[config.mk]
export PLATFORM = ihp-sg13g2
export DESIGN_NAME = qru
export DESIGN_NICKNAME = d
export VERILOG_FILES = /design/src/rtl/qru_pkg.sv /design/src/rtl/qru_step.sv /design/src/rtl/qru.sv
export SDC_FILE = /design/constraint.sdc
export NUM_CORES = 1
export LEC_CHECK = 0
export ABC_AREA = 0
export BUFFER_PORTS_ARGS = -buffer_cell sg13g2_buf_1
export CAP_MARGIN = 20
export CORE_ASPECT_RATIO = 1.25
export CORE_UTILIZATION = 33
export CTS_CLUSTER_DIAMETER = 120
export CTS_CLUSTER_SIZE = 5
export DETAILED_ROUTE_END_ITERATION = 10
export RECOVER_POWER = 100
export SLEW_MARGIN = 15
export SYNTH_ARGS = -nofsm -noshare
export SYNTH_HDL_FRONTEND = slang
export SYNTH_SLANG_ARGS = --single-unit
[constraint.sdc]
create_clock -name clk -period 2.8 [get_ports clk]
set_input_delay 0.56 -clock clk [delete_from_list [all_inputs] [get_ports clk]]
set_output_delay 0.56 -clock clk [all_outputs]
set_load 0.01 [all_outputs]
[src/rtl/qru_pkg.sv]
// Shared definitions for the quotient/remainder unit.
// Optional result cache is enabled with QRU_RESULT_CACHE_EN.
package qru_pkg;

  localparam int QRU_W     = 32;
  localparam int QRU_CNT_W = $clog2(QRU_W) + 1;

  // qructl encoding, equal to func3[1:0]
  localparam logic [1:0] QRU_DIV  = 2'b00;
  localparam logic [1:0] QRU_DIVU = 2'b01;
  localparam logic [1:0] QRU_REM  = 2'b10;
  localparam logic [1:0] QRU_REMU = 2'b11;

  typedef enum logic [1:0] {
    QRU_IDLE = 2'd0,
    QRU_CALC = 2'd1,
    QRU_FIX  = 2'd2,
    QRU_DONE = 2'd3
  } qru_state_e;

endpackage

[src/rtl/qru_step.sv]
// One restoring-division iteration. The partial remainder is widened by one
// bit so divisors with the MSB set are handled for unsigned operations.
module qru_step
  import qru_pkg::*;
#(
  parameter int W = QRU_W
) (
  input  logic [W-1:0] r_i,
  input  logic [W-1:0] q_i,
  input  logic [W-1:0] d_i,
  output logic [W-1:0] r_o,
  output logic [W-1:0] q_o
);

  logic [W:0] trial;

  assign trial = {r_i, q_i[W-1]} - {1'b0, d_i};

  // Keep the trial difference if it did not go negative, otherwise restore.
  always_comb begin
    r_o = {r_i[W-2:0], q_i[W-1]};
    q_o = {q_i[W-2:0], 1'b0};
    if (!trial[W]) begin
      r_o = trial[W-1:0];
      q_o = {q_i[W-2:0], 1'b1};
    end
  end

endmodule

[src/rtl/qru.sv]
// Iterative integer quotient/remainder unit for DIV/DIVU/REM/REMU.
// Divide-by-zero and signed overflow complete in one cycle; all other
// operations take W restoring steps plus a sign-fixup cycle.
// Defining QRU_RESULT_CACHE_EN adds a one-entry cache of the last computed
// quotient/remainder so a DIV followed by REM on the same operands is fast.
//
// state | meaning
// IDLE  | waiting for start, special cases resolved here
// CALC  | one restoring step per cycle, W cycles
// FIX   | apply signs, register divres
// DONE  | done pulse for one cycle
module qru
  import qru_pkg::*;
#(
  parameter int W = QRU_W
) (
  input  logic         clk,
  input  logic         rst_n,
  input  logic         start,
  input  logic [1:0]   qructl,
  input  logic [W-1:0] a,
  input  logic [W-1:0] b,
  output logic         busy,
  output logic         done,
  output logic [W-1:0] divres
);

  localparam int CW = $clog2(W) + 1;
  localparam logic [CW-1:0] CNT_LOAD = CW'(W);
  localparam logic [CW-1:0] CNT_ONE  = CW'(1);
  localparam logic [W-1:0]  MOST_NEG = {1'b1, {(W-1){1'b0}}};

  qru_state_e   state_q;
  logic [CW-1:0] cnt_q;
  logic [W-1:0] r_q, q_q, d_q, divres_q;
  logic         rem_sel_q, qneg_q, rneg_q, busy_q, done_q;

  logic         signed_op, is_rem, div0, ovf, go_calc;
  logic [W-1:0] abs_a, abs_b, r_nxt, q_nxt, quo_fix, rem_fix;
  logic         cache_hit;
  logic [W-1:0] cache_val;

  assign signed_op = ~qructl[0];
  assign is_rem    = qructl[1];
  assign div0      = (b == '0);
  assign ovf       = signed_op && (a == MOST_NEG) && (b == '1);
  assign abs_a     = (signed_op && a[W-1]) ? -a : a;
  assign abs_b     = (signed_op && b[W-1]) ? -b : b;
  assign quo_fix   = qneg_q ? -q_q : q_q;
  assign rem_fix   = rneg_q ? -r_q : r_q;
  assign go_calc   = (state_q == QRU_IDLE) && start && !div0 && !ovf && !cache_hit;

  qru_step #(.W(W)) u_step (
    .r_i (r_q),
    .q_i (q_q),
    .d_i (d_q),
    .r_o (r_nxt),
    .q_o (q_nxt)
  );

`ifdef QRU_RESULT_CACHE_EN
  logic         cv_q, cs_q;
  logic [W-1:0] ca_q, cb_q, cquo_q, crem_q;

  assign cache_hit = cv_q && (ca_q == a) && (cb_q == b) && (cs_q == signed_op);
  assign cache_val = is_rem ? crem_q : cquo_q;

  // Capture operands when a computation starts, results when it finishes.
  always_ff @(posedge clk or negedge rst_n) begin
    if (!rst_n) begin
      cv_q   <= 1'b0;
      cs_q   <= 1'b0;
      ca_q   <= '0;
      cb_q   <= '0;
      cquo_q <= '0;
      crem_q <= '0;
    end else if (go_calc) begin
      cv_q <= 1'b0;
      cs_q <= signed_op;
      ca_q <= a;
      cb_q <= b;
    end else if (state_q == QRU_FIX) begin
      cv_q   <= 1'b1;
      cquo_q <= quo_fix;
      crem_q <= rem_fix;
    end
  end
`else
  assign cache_hit = 1'b0;
  assign cache_val = '0;
`endif

  // Control FSM with registered busy/done/divres.
  always_ff @(posedge clk or negedge rst_n) begin
    if (!rst_n) begin
      state_q   <= QRU_IDLE;
      cnt_q     <= '0;
      r_q       <= '0;
      q_q       <= '0;
      d_q       <= '0;
      divres_q  <= '0;
      rem_sel_q <= 1'b0;
      qneg_q    <= 1'b0;
      rneg_q    <= 1'b0;
      busy_q    <= 1'b0;
      done_q    <= 1'b0;
    end else begin
      done_q <= 1'b0;
      case (state_q)
        QRU_IDLE: begin
          if (start) begin
            if (div0) begin
              divres_q <= is_rem ? a : '1;
              done_q   <= 1'b1;
              state_q  <= QRU_DONE;
            end else if (ovf) begin
              divres_q <= is_rem ? '0 : a;
              done_q   <= 1'b1;
              state_q  <= QRU_DONE;
            end else if (cache_hit) begin
              divres_q <= cache_val;
              done_q   <= 1'b1;
              state_q  <= QRU_DONE;
            end else begin
              rem_sel_q <= is_rem;
              qneg_q    <= signed_op & (a[W-1] ^ b[W-1]);
              rneg_q    <= signed_op & a[W-1];
              q_q       <= abs_a;
              d_q       <= abs_b;
              r_q       <= '0;
              cnt_q     <= CNT_LOAD;
              busy_q    <= 1'b1;
              state_q   <= QRU_CALC;
            end
          end
        end
        QRU_CALC: begin
          r_q   <= r_nxt;
          q_q   <= q_nxt;
          cnt_q <= cnt_q - CNT_ONE;
          if (cnt_q == CNT_ONE) begin
            state_q <= QRU_FIX;
          end
        end
        QRU_FIX: begin
          divres_q <= rem_sel_q ? rem_fix : quo_fix;
          busy_q   <= 1'b0;
          done_q   <= 1'b1;
          state_q  <= QRU_DONE;
        end
        default: begin
          state_q <= QRU_IDLE;
        end
      endcase
    end
  end

  assign busy   = busy_q;
  assign done   = done_q;
  assign divres = divres_q;

endmodule

[ihp-sg13g2_excerpts/config.mk]
# From ihp-sg13g2/config.mk (excerpt)
# The design's config.mk overrides what is set with ?=.
export DONT_USE_CELLS += \
sg13g2_lgcp_1 \
sg13g2_sighold \
sg13g2_slgcp_1 \
sg13g2_dfrbp_2
export MIN_ROUTING_LAYER    ?= Metal2
export MAX_ROUTING_LAYER    ?= Metal5
[ihp-sg13g2_excerpts/tech.lef]
# From ihp-sg13g2/lef/sg13g2_tech.lef (excerpt)
LAYER Metal1
  TYPE ROUTING ;
  DIRECTION HORIZONTAL ;
  PITCH 0.42 ;
  WIDTH 0.16 ;
END Metal1
LAYER Metal2
  TYPE ROUTING ;
  DIRECTION VERTICAL ;
  PITCH 0.48 ;
  WIDTH 0.20 ;
END Metal2
LAYER Metal3
  TYPE ROUTING ;
  DIRECTION HORIZONTAL ;
  PITCH 0.42 ;
  WIDTH 0.20 ;
END Metal3
LAYER Metal4
  TYPE ROUTING ;
  DIRECTION VERTICAL ;
  PITCH 0.48 ;
  WIDTH 0.20 ;
END Metal4
LAYER Metal5
  TYPE ROUTING ;
  DIRECTION HORIZONTAL ;
  PITCH 0.42 ;
  WIDTH 0.20 ;
END Metal5
# From ihp-sg13g2/lef/sg13g2_stdcell.lef (excerpt)
SITE CoreSite
  CLASS CORE ;
  SIZE 0.48 BY 3.78 ;
END CoreSite
[ihp-sg13g2_excerpts/setRC.tcl]
# From ihp-sg13g2/setRC.tcl (excerpt)
# kohm/um and pF/um, for estimates until the routed wires are extracted.
set_layer_rc -layer Metal2 -resistance 2.53519E-03 -capacitance 1.69121E-04
set_layer_rc -layer Metal3 -resistance 1.54329E-03 -capacitance 1.82832E-04
set_layer_rc -layer Metal4 -resistance 6.31424E-04 -capacitance 1.66454E-04
set_layer_rc -layer Metal5 -resistance 6.84051E-04 -capacitance 8.57431E-05
set_wire_rc -signal -resistance 2.07259E-03 -capacitance 1.73072E-04
set_wire_rc -clock -resistance 2.48603E-03 -capacitance 1.44812E-04
[ihp-sg13g2_excerpts/cells.lib]
/* Excerpt of the cell library that the flow read, with its values unchanged. Cells: for some kinds
   of gate, the type with the most instances after synthesis (run 1). Some cells of the worst setup
   path after layout (run 1) are included. Delay tables are given for some arcs of that path. Where
   several tables fit an arc's edges, the slowest sets its delay; tables that set no delay on this
   path are left out. Everything else is left out. */
/* ihp-sg13g2/lib/sg13g2_stdcell_typ_1p20V_25C.lib */
library (sg13g2_stdcell_typ_1p20V_25C) {
  delay_model : table_lookup;
  capacitive_load_unit (1,pf);
  leakage_power_unit : "1pW";
  time_unit : "1ns";
  voltage_unit : "1V";
  nom_temperature : 25;
  nom_voltage : 1.2;
  operating_conditions (sg13g2_stdcell_typ_1p20V_25C) {
    process : 1;
    temperature : 25;
    voltage : 1.2;
  }
  lu_table_template (TIMING_DELAY_7x7ds1) {
    variable_1 : input_net_transition;
    variable_2 : total_output_net_capacitance;
  }
  cell (sg13g2_buf_1) {
    area : 7.2576;
    cell_leakage_power : 110.317;
    pin (X) {
      direction : "output";
      function : "A";
    }
    pin (A) {
      direction : "input";
      capacitance : 0.00226339;
    }
  }
  cell (sg13g2_dfrbpq_1) {
    area : 48.9888;
    cell_leakage_power : 510.516;
    pin (Q) {
      direction : "output";
      function : "IQ";
    }
    pin (CLK) {
      direction : "input";
      capacitance : 0.00276968;
    }
    pin (D) {
      direction : "input";
      capacitance : 0.00141962;
    }
    pin (RESET_B) {
      direction : "input";
      capacitance : 0.00508666;
    }
    ff (IQ,IQN) {
      clear : "RESET_B'";
      clocked_on : "CLK";
      next_state : "D";
    }
  }
  cell (sg13g2_nand2_1) {
    area : 7.2576;
    cell_leakage_power : 81.2456;
    pin (Y) {
      direction : "output";
      function : "!(A*B)";
    }
    pin (A) {
      direction : "input";
      capacitance : 0.00288593;
    }
    pin (B) {
      direction : "input";
      capacitance : 0.00297812;
    }
  }
  cell (sg13g2_nor2_1) {
    area : 7.2576;
    cell_leakage_power : 82.9235;
    pin (Y) {
      direction : "output";
      function : "!(A+B)";
    }
    pin (A) {
      direction : "input";
      capacitance : 0.00304068;
    }
    pin (B) {
      direction : "input";
      capacitance : 0.00291906;
    }
  }
  cell (sg13g2_nor4_2) {
    area : 21.7728;
    pin (Y) {
      direction : "output";
      function : "!(A+B+C+D)";
      timing () {
        related_pin : "A";
        timing_sense : negative_unate;
        timing_type : combinational;
        cell_rise (TIMING_DELAY_7x7ds1) {
          index_1 ("0.0186, 0.0966, 0.174, 0.3294, 0.6408, 1.263, 2.5074");
          index_2 ("0.001, 0.0468, 0.078, 0.1296, 0.216, 0.36, 0.6");
          values ( \
            "0.111204, 0.386114, 0.570494, 0.875226, 1.38517, 2.23498, 3.65122", \
            "0.13666, 0.41212, 0.597162, 0.9026, 1.41326, 2.26325, 3.67965", \
            "0.153314, 0.431654, 0.616906, 0.92241, 1.43355, 2.28362, 3.69974", \
            "0.175937, 0.465974, 0.651832, 0.95763, 1.47227, 2.31937, 3.73643", \
            "0.202236, 0.523651, 0.715443, 1.02435, 1.53574, 2.3867, 3.80406", \
            "0.226634, 0.61119, 0.819002, 1.14323, 1.66535, 2.51877, 3.93516", \
            "0.251214, 0.738489, 0.981652, 1.3404, 1.89618, 2.77534, 4.20275" \
          );
        }
      }
    }
    pin (A) {
      direction : "input";
      capacitance : 0.00575888;
    }
    pin (B) {
      direction : "input";
      capacitance : 0.00571716;
    }
    pin (C) {
      direction : "input";
      capacitance : 0.00567206;
    }
    pin (D) {
      direction : "input";
      capacitance : 0.00553397;
    }
  }
  cell (sg13g2_o21ai_1) {
    area : 9.072;
    cell_leakage_power : 126.64;
    pin (Y) {
      direction : "output";
      function : "!((A1+A2)*B1)";
      timing () {
        related_pin : "B1";
        timing_sense : negative_unate;
        timing_type : combinational;
        when : "(!A1 * A2)";
        cell_fall (TIMING_DELAY_7x7ds1) {
          index_1 ("0.0186, 0.0966, 0.174, 0.3294, 0.6408, 1.263, 2.5074");
          index_2 ("0.001, 0.0234, 0.039, 0.0648, 0.108, 0.18, 0.3");
          values ( \
            "0.0305325, 0.125421, 0.189685, 0.295857, 0.473533, 0.769475, 1.2627", \
            "0.0513187, 0.164905, 0.230136, 0.336448, 0.514298, 0.81075, 1.30396", \
            "0.0623565, 0.198658, 0.268314, 0.376429, 0.554242, 0.850408, 1.34397", \
            "0.0764785, 0.250706, 0.332275, 0.450627, 0.633447, 0.929889, 1.42266", \
            "0.0946925, 0.325776, 0.429484, 0.57201, 0.778373, 1.08925, 1.58432", \
            "0.116567, 0.429012, 0.565673, 0.750947, 1.00547, 1.36629, 1.89842", \
            "0.139551, 0.558188, 0.747135, 0.995308, 1.33004, 1.78661, 2.42144" \
          );
        }
      }
    }
    pin (A1) {
      direction : "input";
      capacitance : 0.00337155;
    }
    pin (A2) {
      direction : "input";
      capacitance : 0.0033406;
    }
    pin (B1) {
      direction : "input";
      capacitance : 0.00320963;
    }
  }
  cell (sg13g2_or4_1) {
    area : 14.5152;
    pin (X) {
      direction : "output";
      function : "(A+B+C+D)";
      timing () {
        related_pin : "D";
        timing_sense : positive_unate;
        timing_type : combinational;
        cell_fall (TIMING_DELAY_7x7ds1) {
          index_1 ("0.0186, 0.0966, 0.174, 0.3294, 0.6408, 1.263, 2.5074");
          index_2 ("0.001, 0.0234, 0.039, 0.0648, 0.108, 0.18, 0.3");
          values ( \
            "0.140717, 0.227439, 0.269335, 0.331066, 0.429531, 0.590212, 0.856676", \
            "0.166576, 0.253652, 0.295168, 0.357419, 0.455544, 0.61642, 0.883114", \
            "0.190548, 0.278023, 0.319844, 0.382225, 0.48088, 0.641735, 0.908405", \
            "0.228767, 0.317814, 0.359922, 0.422907, 0.522306, 0.683671, 0.950641", \
            "0.28448, 0.377771, 0.420189, 0.482628, 0.582711, 0.744735, 1.0125", \
            "0.356484, 0.462667, 0.506908, 0.571073, 0.669032, 0.830473, 1.09893", \
            "0.458188, 0.582065, 0.629707, 0.696459, 0.79715, 0.960207, 1.22607" \
          );
        }
      }
    }
    pin (A) {
      direction : "input";
      capacitance : 0.00258785;
    }
    pin (B) {
      direction : "input";
      capacitance : 0.00249715;
    }
    pin (C) {
      direction : "input";
      capacitance : 0.00246439;
    }
    pin (D) {
      direction : "input";
      capacitance : 0.00238229;
    }
  }
}
* The excerpt's cells in the synthesized netlist (run 1)
** Cells by type
- o21ai_1 :: count 194, area of all instances 1760.0 µm²
- nand2_1 :: count 185, area of all instances 1342.7 µm²
- buf_1 :: count 184, area of all instances 1335.4 µm²
- dfrbpq_1 :: count 141, area of all instances 6907.4 µm²
- nor2_1 :: count 137, area of all instances 994.3 µm²
- or4_1 :: count 13, area of all instances 188.7 µm²
- nor4_2 :: count 9, area of all instances 196.0 µm²
- types not in the excerpt (27) :: count 901, area of all instances 9972.1 µm²
- all cells :: count 1764, area of all instances 22696.4 µm²

* Cell delays on the worst setup path of the routed design (run 1)
With extracted wires. A load is pins plus wire; the timer also models wire resistance, so a delay can differ from the table's value at that load.
** Start of the path
- Path type :: input -> register
- Input arrival :: 0.5600 ns
** Arc by arc
- buf_1 :: arc A to X, edges fall to fall, input wire delay 0.0000 ns, slew at the input 0.0001 ns, output load 0.0118 pF, arc delay 0.0712 ns
- nor4_2 :: arc A to Y, edges fall to rise, input wire delay 0.0001 ns, slew at the input 0.0445 ns, output load 0.0078 pF, arc delay 0.1605 ns
- nand4_1 :: arc B to Y, edges rise to fall, input wire delay 0.0001 ns, slew at the input 0.1258 ns, output load 0.0088 pF, arc delay 0.1698 ns
- or4_1 :: arc D to X, edges fall to fall, input wire delay 0.0001 ns, slew at the input 0.1362 ns, output load 0.0101 pF, arc delay 0.2140 ns
- or4_1 :: arc B to X, edges fall to fall, input wire delay 0.0002 ns, slew at the input 0.0636 ns, output load 0.0146 pF, arc delay 0.2495 ns
- or3_1 :: arc B to X, edges fall to fall, input wire delay 0.0003 ns, slew at the input 0.0796 ns, output load 0.0056 pF, arc delay 0.1654 ns
- or4_1 :: arc D to X, edges fall to fall, input wire delay 0.0000 ns, slew at the input 0.0408 ns, output load 0.0096 pF, arc delay 0.1815 ns
- nor4_2 :: arc D to Y, edges fall to rise, input wire delay 0.0001 ns, slew at the input 0.0617 ns, output load 0.0147 pF, arc delay 0.1587 ns
- and4_1 :: arc A to X, edges rise to rise, input wire delay 0.0003 ns, slew at the input 0.1790 ns, output load 0.0132 pF, arc delay 0.2154 ns
- nor3_2 :: arc C to Y, edges rise to fall, input wire delay 0.0002 ns, slew at the input 0.0785 ns, output load 0.0071 pF, arc delay 0.0481 ns
- and2_1 :: arc B to X, edges fall to fall, input wire delay 0.0001 ns, slew at the input 0.0451 ns, output load 0.0206 pF, arc delay 0.1234 ns
- buf_1 :: arc A to X, edges fall to fall, input wire delay 0.0001 ns, slew at the input 0.0746 ns, output load 0.0165 pF, arc delay 0.1150 ns
- buf_1 :: arc A to X, edges fall to fall, input wire delay 0.0002 ns, slew at the input 0.0601 ns, output load 0.0251 pF, arc delay 0.1296 ns
- nand2_1 :: arc A to Y, edges fall to rise, input wire delay 0.0004 ns, slew at the input 0.0839 ns, output load 0.0048 pF, arc delay 0.0543 ns
- o21ai_1 :: arc B1 to Y, edges rise to fall, input wire delay 0.0000 ns, slew at the input 0.0416 ns, output load 0.0054 pF, arc delay 0.0563 ns
- a221oi_1 :: arc B1 to Y, edges fall to rise, input wire delay 0.0000 ns, slew at the input 0.0616 ns, output load 0.0043 pF, arc delay 0.1398 ns
** End of the path
- Arrival :: 2.8148 ns
- Data required time :: 2.9440 ns
- Slack :: 0.1292 ns

==> metrics, run 1 <==
top cells by area, synth dfrbpq_1 30%, o21ai_1 7.8%, xnor2_1 6.1%; Final Hold Vio Count 0; worst path bufs/invs 3; Num CTS Buffers 49; # rows 77; LEAKAGE 2770 nW; WL final 57100 µm; synth warn 1; Fmax 374 MHz; drt drc 0; area occupied by multi-input gates 12900 µm²; Avg WL per Cell 29.0 µm; Final GP Congestion 0.494; CP top delay family simple AND/OR/NAND/NOR gates; tapcell count 0; Reg area 6910 µm²; Die W 270 µm; Worst-Skew Late Latency 290 ps; Metal4 routed WL 3660 µm; first-pass GRT wire length 87200 µm; area grow syn2layout 15.2%; Slew Limit Fails 0; WP data arrival 2810 ps; CP Max Fanout 6; grt ovf 0; largest net degree at the start of global routing 17; Filler cells 4372; CTS tree done; Die Area 88500 µm²; H-tree Lvls 5; worst r2r path cells 17; DP Wirelength 45900 µm; clk buf depth 3; critical path class in -> reg; Max-slew headroom 82.9%; vias in the first global route 12865; FF+latch count, synth 141; Mapped Area 22700 µm²; initial DRC count 1112; post-route cell area 26200 µm²; DIE HEIGHT 328 µm; Required @ worst endpoint 2940 ps; post-synthesis sequential area ratio 30.4%; GRT Util Overall 8.35%; Port Buffers 102; Max-cap violations 0; max-fanout violation count 1; Metal2 wire length 28800 µm; slowest CP cell or4_1; Core ar. 68200 µm²; crit-path cells buf_1, nor4_2, nand4_1, or4_1, or4_1, or3_1, or4_1, nor4_2, and4_1, nor3_2, and2_1, buf_1, buf_1, nand2_1, o21ai_1, a221oi_1; share of cells above drive strength 1 6.66%; remaining antenna violation count 0; Power per Cell Area 580 nW/µm²; Slew @ Worst Pin 429 ps; Peak VDD IR 12600 µV; hold depth 2; Syn Nets 1833; DR vias 13286; CTS Root Cell buf_16; Hold WS 295 ps; post-layout min period 2670 ps; clock slew at reported path FFs 20 ps; CTS Hold Bufs 0; Nets 2025; synth unique cells 34; CP Depth 16; Tcrit/Tclk final 95.4%; status complete, but fails checks; clk sink count 141; cells after synthesis 1764; CP Capture Type flip-flop; top cell type's share of synthesized area 30.4%; routed vias/inst 6.75; Boundary Pins 103; Avg Cell Area, Syn 12.9 µm²; area leader, netlist dfrbpq_1; initial antenna violation count 0; CP peak stage delay 250 ps; crit start category input pin; DP Area 23700 µm²; Worst Hold Class reg -> reg; skew final 6.00 ps; n_diodes 0; initial core utilization 33.3%; drt first pass iters 5; failing checks fanout limit; Metal3 Wirelength 24600 µm; Primary FF master, synth dfrbpq_1; final setup fails 0
## registers in the layout (all words and copies together), names as in the netlist
name / flops
r_q: 32
busy: 1
divres: 32
rneg_q: 1
q_q: 32
rem_sel_q: 1
done: 1
cnt_q: 6
state_q: 2
d_q: 32
qneg_q: 1
## metrics by stage
step | setup slack [ps] | total power [mW] | utilization (%) | TNS [ps] | instances
floorplan | -107 | 9.55 | - | -4150 | 1764
global placement | -108 | 11.2 | 34.8 | -7650 | 1890
detailed placement | -173 | 11.4 | 34.8 | -14220 | 1891
CTS | 26.6 | 15.0 | 38.2 | 0 | 1954
global route | -25.7 | 16.1 | 38.4 | -87.4 | 1967
finish | 129 | 15.2 | 38.4 | 0 | 1967
## power breakdown
part | internal [mW] | switching, mW | total, mW
Clock | 2.55 | 0.929 | 3.48
Combinational | 2.93 | 4.01 | 6.94
Sequential | 4.05 | 0.701 | 4.75
Total | 9.52 | 5.64 | 15.2
## cells in the final DEF (no fill, tap or decap), drive strengths merged
cell and instances:
nand2 186, and2 11, buf 467, nor3 40
a21o 11, mux2 18, or4 13, a221oi 28
and4 9, nand3b 7, and3 6, o21ai 194
nor4 84, nand2b 39, a22oi 45, inv 84
or2 14, nand3 30, xor2 54, nand4 86
or3 15, dfrbpq 141, nor2b 20, xnor2 96
nor2 139, a21oi 130
## area by class of cell
class                      instances  area share (%)
multi-input combinational       1275            49.4
sequential                       141            26.4
timing repair buffer             418            13.9
clock buffer                      49            8.50
inverter                          71            1.50
clock inverter                    13           0.271
## cell families (layout without fill, tap and decap cells)
group	after synthesis	after routing	share of synthesized area, %
AOI/OAI and AO/OA	408	408	17.5
xor gates and xnor gates	150	150	9.59
buffers and inverters	348	551	12.8
DFF	141	141	30.4
muxes	18	18	1.44
and+or+nand+nor	699	699	28.3
## layer usage
layer | vias to the layer above | global-route usage [%] | share of wire, %
Metal2 | 6183 | 21.4 | 51
Metal4 | 10 | 0.170 | 6.4
Metal3 | 534 | 12.7 | 43
Metal1 | 6559 | - | -
Metal5 | - | 0 | 0.077
## worst reg2reg max path: cells and delay by family, from the launching register on
| kind | cells | stage delay [ps] |
|---|---|---|
| DFF | 1 | 270 |
| AOI/OAI and AO/OA | 6 | 760 |
| and+or+nand+nor | 7 | 1030 |
| buffers and inverters | 4 | 440 |
## timing repair
item / 4_1_cts / 5_1_grt
gates resized for setup: 1 / 13
pin swaps: 2 / 21
endpoints found under the setup margin: 5 / 43
setup buffers: 1 / 13
cloned: 0 / 0
## path summary, 6_finish.rpt
kind	startpoint	endpoint	slack, ps
min in group asynchronous	rst_n	r_q[10]$_DFFE_PN0P_	700
setup reg to reg	r_q[6]$_DFFE_PN0P_	r_q[22]$_DFFE_PN0P_	150
hold reg to reg	cnt_q[4]$_DFFE_PN0P_	cnt_q[4]$_DFFE_PN0P_	300
max in group asynchronous	rst_n	divres[29]$_DFFE_PN0P_	1190
setup / recovery	a[1]	q_q[30]$_DFFE_PN0P_	130
hold / removal	cnt_q[4]$_DFFE_PN0P_	cnt_q[4]$_DFFE_PN0P_	300
## cells in the mapped netlist, types with 14 or more instances
cell type and n:
dfrbpq_1 141, xnor2_1 96, nand2_1 185, nand4_1 86, nand3_1 30, nor3_1 37, nor4_1 75, a21oi_1 130
nand2b_1 39, buf_4 29, nor2_1 137, or3_1 15, nor2b_1 20, or2_1 14, buf_2 52, inv_1 70
xor2_1 54, mux2_1 18, buf_1 184, a221oi_1 28, a22oi_1 45, o21ai_1 194
Power figures use the tool's default switching activity.
==> run 2, diff against run 1 <==
--- a/config.mk
+++ b/config.mk
@@ -8,8 +8,9 @@
 export ABC_AREA = 0
 export BUFFER_PORTS_ARGS = -buffer_cell sg13g2_buf_1
 export CAP_MARGIN = 20
-export CORE_ASPECT_RATIO = 1.25
+export CORE_ASPECT_RATIO = 1.1
 export CORE_UTILIZATION = 33
+export CTS_BUF_LIST = sg13g2_buf_2
 export CTS_CLUSTER_DIAMETER = 120
 export CTS_CLUSTER_SIZE = 5
 export DETAILED_ROUTE_END_ITERATION = 10
==> run 2 against run 1 <==
  * The flow still finishes with violations (fanout limit)
  * Hold slack better by 13 ps
  * Die area is 0.10% lower
  * Via count is 0.79% lower
  * Power is 19% lower
  * Final cell count is 1.1% lower
  * Clock-buffer cell count stayed put
  * Critical path depth is 1 higher
==> metrics, run 2 (synthesized netlist as in run 1, its figures left out) <==
Final GP Congestion 0.501 (was 0.494); initial core utilization 33.4% (was 33.3%); tapcell count 0 (unchanged); most common cell after layout, fill and taps aside buf_1 (unchanged); Nets 2003 (was 2025); CTS Root Cell buf_2 (was buf_16); Placed Instances 1876 (was 1891); clock slew at reported path FFs 60 ps (was 20 ps); GRT Util Overall 8.14% (was 8.35%); clk sink count 141 (unchanged); Die Area 88400 µm² (was 88500 µm²); post-layout min period 2670 ps (about the same); max-fanout violation count 1 (unchanged); drt first pass iters 6 (was 5); most frequent cells in the layout 347 x buf_1, 194 x o21ai_1, 184 x nand2_1 (was 363 x buf_1, 194 x o21ai_1, 183 x nand2_1); Required @ worst endpoint 3120 ps (was 2940 ps); DP Wirelength 45400 µm (was 45900 µm); Max-slew headroom 82.0% (was 82.9%); drt drc 0 (unchanged); Hold WS 308 ps (was 295 ps); Int Pwr 7.04 mW (was 9.52 mW); sw frac 42.4% (was 37.2%); Avg WL per Cell 28.8 µm (was 29.0 µm); Slew @ Worst Pin 450 ps (was 429 ps); Max-cap violations 0 (unchanged); Peak VDD IR 26000 µV (was 12600 µV); DR vias 13181 (was 13286); final setup fails 0 (unchanged); LEAKAGE 2830 nW (was 2770 nW); Core ar. 67900 µm² (was 68200 µm²); status complete, but fails checks (unchanged); slowest CP cell nor4_2 (was or4_1); area grow syn2layout 5.76% (was 15.2%); n_diodes 0 (unchanged); Flop pwr share 38.6% (was 31.3%); Tcrit/Tclk final 95.3% (was 95.4%); CP top delay family simple AND/OR/NAND/NOR gates (unchanged); CP Max Fanout 8 (was 6); H-tree Lvls 5 (unchanged); remaining antenna violation count 0 (unchanged); CP peak stage delay 240 ps (was 250 ps); Final Hold Vio Count 0 (unchanged); share of cells above drive strength 1 6.22% (was 6.66%); vias in the first global route 12647 (was 12865); Metal4 routed WL 2970 µm (was 3660 µm); Worst Hold Class reg -> reg (unchanged); setup TNS 0 ps (unchanged); CTS tree done (unchanged); Clock power frac 7.7% (was 22.9%); Fmax 375 MHz (was 374 MHz); worst path bufs/invs 3 (unchanged); Metal3 Wirelength 25000 µm (was 24600 µm); DIE HEIGHT 310 µm (was 328 µm); Die W 285 µm (was 270 µm); WL final 56000 µm (was 57100 µm); Net Sw Power 5.19 mW (was 5.64 mW); clk buf depth 3 (unchanged); first-pass GRT wire length 85700 µm (was 87200 µm); largest net degree at the start of global routing 17 (unchanged); skew final 31.9 ps (was 6.00 ps); CP Capture Type flip-flop (unchanged); Power per Cell Area 509 nW/µm² (was 580 nW/µm²); crit start category flip-flop (was input pin); grt ovf 0 (unchanged); Slew Limit Fails 0 (unchanged); Worst-Skew Late Latency 470 ps (was 290 ps); Port Buffers 102 (unchanged); crit-path cells nor2b_1, nand3b_1, nor4_1, and4_1, a221oi_1, nor4_2, a21oi_2, or2_1, a22oi_1, a221oi_1, nor3_2, buf_8, buf_8, buf_2, nor4_1, a21oi_1, nand4_1 (was buf_1, nor4_2, nand4_1, or4_1, or4_1, or3_1, or4_1, nor4_2, and4_1, nor3_2, and2_1, buf_1, buf_1, nand2_1, o21ai_1, a221oi_1); initial antenna violation count 1 (was 0); critical path class reg -> reg (was in -> reg); Num CTS Buffers 49 (unchanged); Comb pwr share 53.7% (was 45.7%); routed vias/inst 6.78 (was 6.75); Filler cells 4509 (was 4372); Metal2 wire length 27900 µm (was 28800 µm); # rows 72 (was 77); Boundary Pins 103 (unchanged); initial DRC count 1022 (was 1112); WP data arrival 2990 ps (was 2810 ps); failing checks fanout limit (unchanged); Finished Layout Cells 1945 (was 1967)
run 2: cell types whose count changed in the layout (fill, tap and decap cells not counted), moves of 2 or more:
cell | previous run | this run
dfrbpq_1 | 139 | 136
buf_1 | 363 | 347
buf_4 | 10 | 7
buf_2 | 16 | 72
nor4_1 | 74 | 76
buf_16 | 50 | 1
dfrbpq_2 | 2 | 5
nor4_2 | 10 | 8
buf_8 | 28 | 18
run 2: through the flow:
stage | total power [mW] | util (%) | setup WS [ps] | instance area (µm²)
2_1_floorplan | 9.55 | - | -107 | 22900
3_5_place_dp | 11.2 | 34.8 | -239 | 23600
3_3_place_gp | 11.0 | 34.8 | -187 | 23600
6_report | 12.2 | 35.3 | 132 | 24000
5_1_grt | 13.1 | 35.3 | -7.42 | 24000
4_1_cts | 12.1 | 35.5 | 38.3 | 24100
run 2: final timing paths:
kind                                        start                     end  slack [ps]  cells after the start
setup / recovery              d_q[13]$_DFFE_PN0P_     r_q[10]$_DFFE_PN0P_         130                     17
hold / removal             divres[17]$_DFFE_PN0P_  divres[17]$_DFFE_PN0P_         310                      2
setup reg to reg              d_q[13]$_DFFE_PN0P_     r_q[10]$_DFFE_PN0P_         130                     17
hold reg to reg            divres[17]$_DFFE_PN0P_  divres[17]$_DFFE_PN0P_         310                      2
max in group asynchronous                   rst_n  divres[21]$_DFFE_PN0P_        1580                      4
min in group asynchronous                   rst_n      r_q[7]$_DFFE_PN0P_         480                      1
run 2: repair_timing:
| item | CTS | global route |
|---|---|---|
| gates resized for setup | 0 | 10 |
| endpoints found under the setup margin | 0 | 35 |
| hold endpoints to repair | 0 | 0 |
| setup buffers | 0 | 7 |
| hold buffers | 0 | 0 |
run 2: power groups by stage:
stage	registers (mW)	clock network (mW)	logic [mW]
CTS	4.71	0.936	6.43
global placement	4.74	0	6.23
finish	4.72	0.937	6.57
floorplan	4.23	0	5.32
detailed placement	4.76	0	6.39
global route	4.82	1.04	7.21
run 2: metal layers:
| layer | part of all wire, % | GRT usage [%] | vias up |
|---|---|---|---|
| Metal5 | 0.15 | 0 | - |
| Metal4 | 5.3 | 0.229 | 15 |
| Metal3 | 45 | 13.1 | 543 |
| Metal2 | 50 | 19.9 | 6128 |
| Metal1 | - | - | 6495 |
run 2: layout make-up:
| type | count | area [µm²] | share of cell area, % |
|---|---|---|---|
| Multi-Input combinational cell | 1275 | 12900 | 53.7 |
| Sequential cell | 141 | 6920 | 28.8 |
| Timing Repair Buffer | 396 | 3300 | 13.7 |
| Clock buffer | 49 | 445 | 1.85 |
| Inverter | 71 | 388 | 1.62 |
| Clock inverter | 13 | 70.8 | 0.295 |
run 2: tightest hold or removal path, delay by kind of cell (launching register included):
kind	cells	cell delay (ps)
compound gates	1	30
simple gates	1	60
flops	1	190
==> run 3, diff against run 2 <==
--- a/config.mk
+++ b/config.mk
@@ -15,6 +15,7 @@
 export CTS_CLUSTER_SIZE = 5
 export DETAILED_ROUTE_END_ITERATION = 10
 export RECOVER_POWER = 100
+export SETUP_SLACK_MARGIN = 0.3
 export SLEW_MARGIN = 15
 export SYNTH_ARGS = -nofsm -noshare
 export SYNTH_HDL_FRONTEND = slang
==> run 3 against run 2 <==
  * The flow still finishes with violations (fanout limit)
  * Via count is 2.0% higher
  * Non-clock buffer count is 40 higher
  * Hold slack worse by 11 ps
  * First-iteration DRC count is 16% lower
  * Setup slack worse by 21 ps
  * Sequential share of layout area is 0.73 points lower
  * Clock-buffer cell count stayed put
  * Clock power hardly changed
  * Flip-flop and latch count stayed put
  * Sequential power hardly changed
  * Routed wire length is 1.3% higher
  * Critical path type is now in -> reg
  * Critical endpoint is now q_q[4]$_DFFE_PN0P_
  * Largest power group unchanged
==> metrics, run 3 (synthesized netlist as in run 1, its figures left out) <==
DR vias 13441 (was 13181); DP Wirelength 45000 µm (was 45400 µm); CP Capture Type flip-flop (unchanged); Port Buffers 102 (unchanged); most frequent cells in the layout 380 x buf_1, 194 x o21ai_1, 182 x nand2_1 (was 347 x buf_1, 194 x o21ai_1, 184 x nand2_1); max-fanout violation count 1 (unchanged); Final Hold Vio Count 0 (unchanged); Fmax 372 MHz (was 375 MHz); r2r startpoint d_q[0]$_DFFE_PN0P_ (was d_q[13]$_DFFE_PN0P_); Peak VDD IR 13200 µV (was 26000 µV); Net Sw Power 5.35 mW (was 5.19 mW); remaining antenna violation count 0 (unchanged); CTS tree done (unchanged); Flop pwr share 36.4% (was 38.6%); CTS Hold Bufs 0 (unchanged); hold depth 2 (unchanged); setup TNS 0 ps (unchanged); Core ar. 67900 µm² (unchanged); Int Pwr 7.62 mW (was 7.04 mW); Worst-Skew Late Latency 470 ps (about the same); Comb pwr share 56.4% (was 53.7%); clk sink count 141 (unchanged); drt drc 0 (unchanged); Finished Layout Cells 1985 (was 1945); clock slew at reported path FFs 50 ps (was 60 ps); CP Max Fanout 8 (unchanged); share of cells above drive strength 1 7.46% (was 6.22%); initial core utilization 33.4% (unchanged); post-layout min period 2690 ps (was 2670 ps); cell mode on critical path buf_1; post-route cell area 24700 µm² (was 24000 µm²); Die Area 88400 µm² (unchanged); DP Area 23600 µm² (about the same); most common cell after layout, fill and taps aside buf_1 (unchanged); LEAKAGE 2800 nW (was 2830 nW); Required @ worst endpoint 3110 ps (was 3120 ps); Final GP Congestion 0.509 (was 0.501); worst path bufs/invs 4 (was 3); Placed Instances 1872 (was 1876); sw frac 41.3% (was 42.4%); GRT Util Overall 8.11% (was 8.14%); area grow syn2layout 8.70% (was 5.76%); Die W 285 µm (unchanged); Filler cells 4498 (was 4509); WP data arrival 3000 ps (was 2990 ps); vias in the first global route 12648 (was 12647); Slew Limit Fails 0 (unchanged); failing checks fanout limit (unchanged); worst reg2reg path endpoint r_q[5]$_DFFE_PN0P_ (was r_q[10]$_DFFE_PN0P_); first-pass GRT wire length 85500 µm (was 85700 µm); Avg WL per Cell 28.5 µm (was 28.8 µm); Max-slew headroom 82.9% (was 82.0%); initial antenna violation count 1 (unchanged); skew final 39.3 ps (was 31.9 ps); Slew @ Worst Pin 430 ps (was 450 ps); Nets 2043 (was 2003); crit-path cells buf_1, nor4_1, nand4_1, or4_1, or4_1, or3_1, or4_1, nor4_1, and4_1, nor3_1, and2_1, buf_1, buf_1, buf_1, nand2_1, o21ai_1, o21ai_1 (was nor2b_1, nand3b_1, nor4_1, and4_1, a221oi_1, nor4_2, a21oi_2, or2_1, a22oi_1, a221oi_1, nor3_2, buf_8, buf_8, buf_2, nor4_1, a21oi_1, nand4_1); Worst Hold Endpoint cnt_q[4]$_DFFE_PN0P_ (was divres[17]$_DFFE_PN0P_); slowest CP cell or4_1 (was nor4_2); initial DRC count 855 (was 1022); Clock power frac 7.2% (was 7.7%); CP peak stage delay 240 ps (about the same); CP top delay family simple AND/OR/NAND/NOR gates (unchanged); Power per Cell Area 526 nW/µm² (was 509 nW/µm²); Worst Hold Class reg -> reg (unchanged); Final Power 13.0 mW (was 12.2 mW); Max-cap violations 0 (unchanged); drt first pass iters 5 (was 6); n_diodes 0 (unchanged); largest net degree at the start of global routing 17 (unchanged); Worst R2R Setup Slack 180 ps (was 130 ps); grt ovf 0 (unchanged); Num CTS Buffers 49 (unchanged); Boundary Pins 103 (unchanged); worst r2r path cells 18 (was 17); clk buf depth 3 (unchanged); WL final 56700 µm (was 56000 µm); CTS Root Cell buf_2 (unchanged); DIE HEIGHT 310 µm (unchanged); crit start category input pin (was flip-flop); HP Start cnt_q[4]$_DFFE_PN0P_ (was divres[17]$_DFFE_PN0P_); critical path class in -> reg (was reg -> reg); routed vias/inst 6.77 (was 6.78); status complete, but fails checks (unchanged); Tcrit/Tclk final 96.0% (was 95.3%); RSZ-0062 raised after global routing yes; # rows 72 (unchanged); final setup fails 0 (unchanged); tapcell count 0 (unchanged); H-tree Lvls 5 (unchanged)
-- run 3: power by group through the flow --
stage | logic (mW) | clock network, mW | registers [mW]
floorplan | 5.33 | 0 | 4.23
global placement | 6.25 | 0 | 4.73
detailed placement | 6.46 | 0 | 4.75
CTS | 6.60 | 0.928 | 4.72
global route | 7.99 | 1.04 | 4.82
finish | 7.31 | 0.935 | 4.72
-- run 3: how the worst max path moves through the flow --
| stage | start | endpoint | slack, ps | cells after the start |
|---|---|---|---|---|
| 6_report | a[3] | q_q[4]$_DFFE_PN0P_ | 110 | 17 |
| 2_1_floorplan | a[1] | cnt_q[1]$_DFFE_PN0P_ | -110 | 21 |
| 5_1_grt | d_q[0]$_DFFE_PN0P_ | r_q[5]$_DFFE_PN0P_ | -3 | 18 |
| 4_1_cts | d_q[0]$_DFFE_PN0P_ | r_q[19]$_DFFE_PN0P_ | 270 | 18 |
| 3_3_place_gp | a[1] | q_q[25]$_DFFE_PN0P_ | -50 | 16 |
| 3_5_place_dp | a[1] | q_q[26]$_DFFE_PN0P_ | -110 | 16 |
-- run 3: worst reg2reg max path: cells and delay by family (launching register included) --
kind                   cells  stage delay (ps)
AOI/OAI and AO/OA          9             1110
buffers and inverters      5              570
DFF                        1              200
and+or+nand+nor            4              610
-- run 3: final cells by class --
type                       count  area [µm²]  area share (%)
sequential                   141        6930            28.1
timing repair buffer         436        3880            15.7
multi-input combinational   1275       13000            52.5
clock buffer                  49         445            1.80
clock inverter                13        70.8           0.287
inverter                      71         392            1.59
-- run 3: layer usage --
metal / vias up / track usage, % / wire [µm]
Metal1: 6568 / - / -
Metal2: 6242 / 19.5 / 27400
Metal4: 10 / 0.239 / 3680
Metal5: - / 0 / 98
Metal3: 621 / 13.2 / 25500
-- run 3: per-stage QoR --
| stage | worst slack, ps | hold slack, ps | util [%] |
|---|---|---|---|
| floorplan | -107 | 268 | - |
| global route | -3.14 | 262 | 36.3 |
| global placement | -47.4 | 279 | 34.7 |
| CTS | 275 | 279 | 35.7 |
| detailed placement | -111 | 285 | 34.7 |
| finish | 111 | 297 | 36.3 |
-- run 3: repair_timing --
item | in CTS | in global routing
pin swaps | 15 | 59
resized for setup | 15 | 65
setup buffers | 12 | 39
setup endpoints to repair | 36 | 99
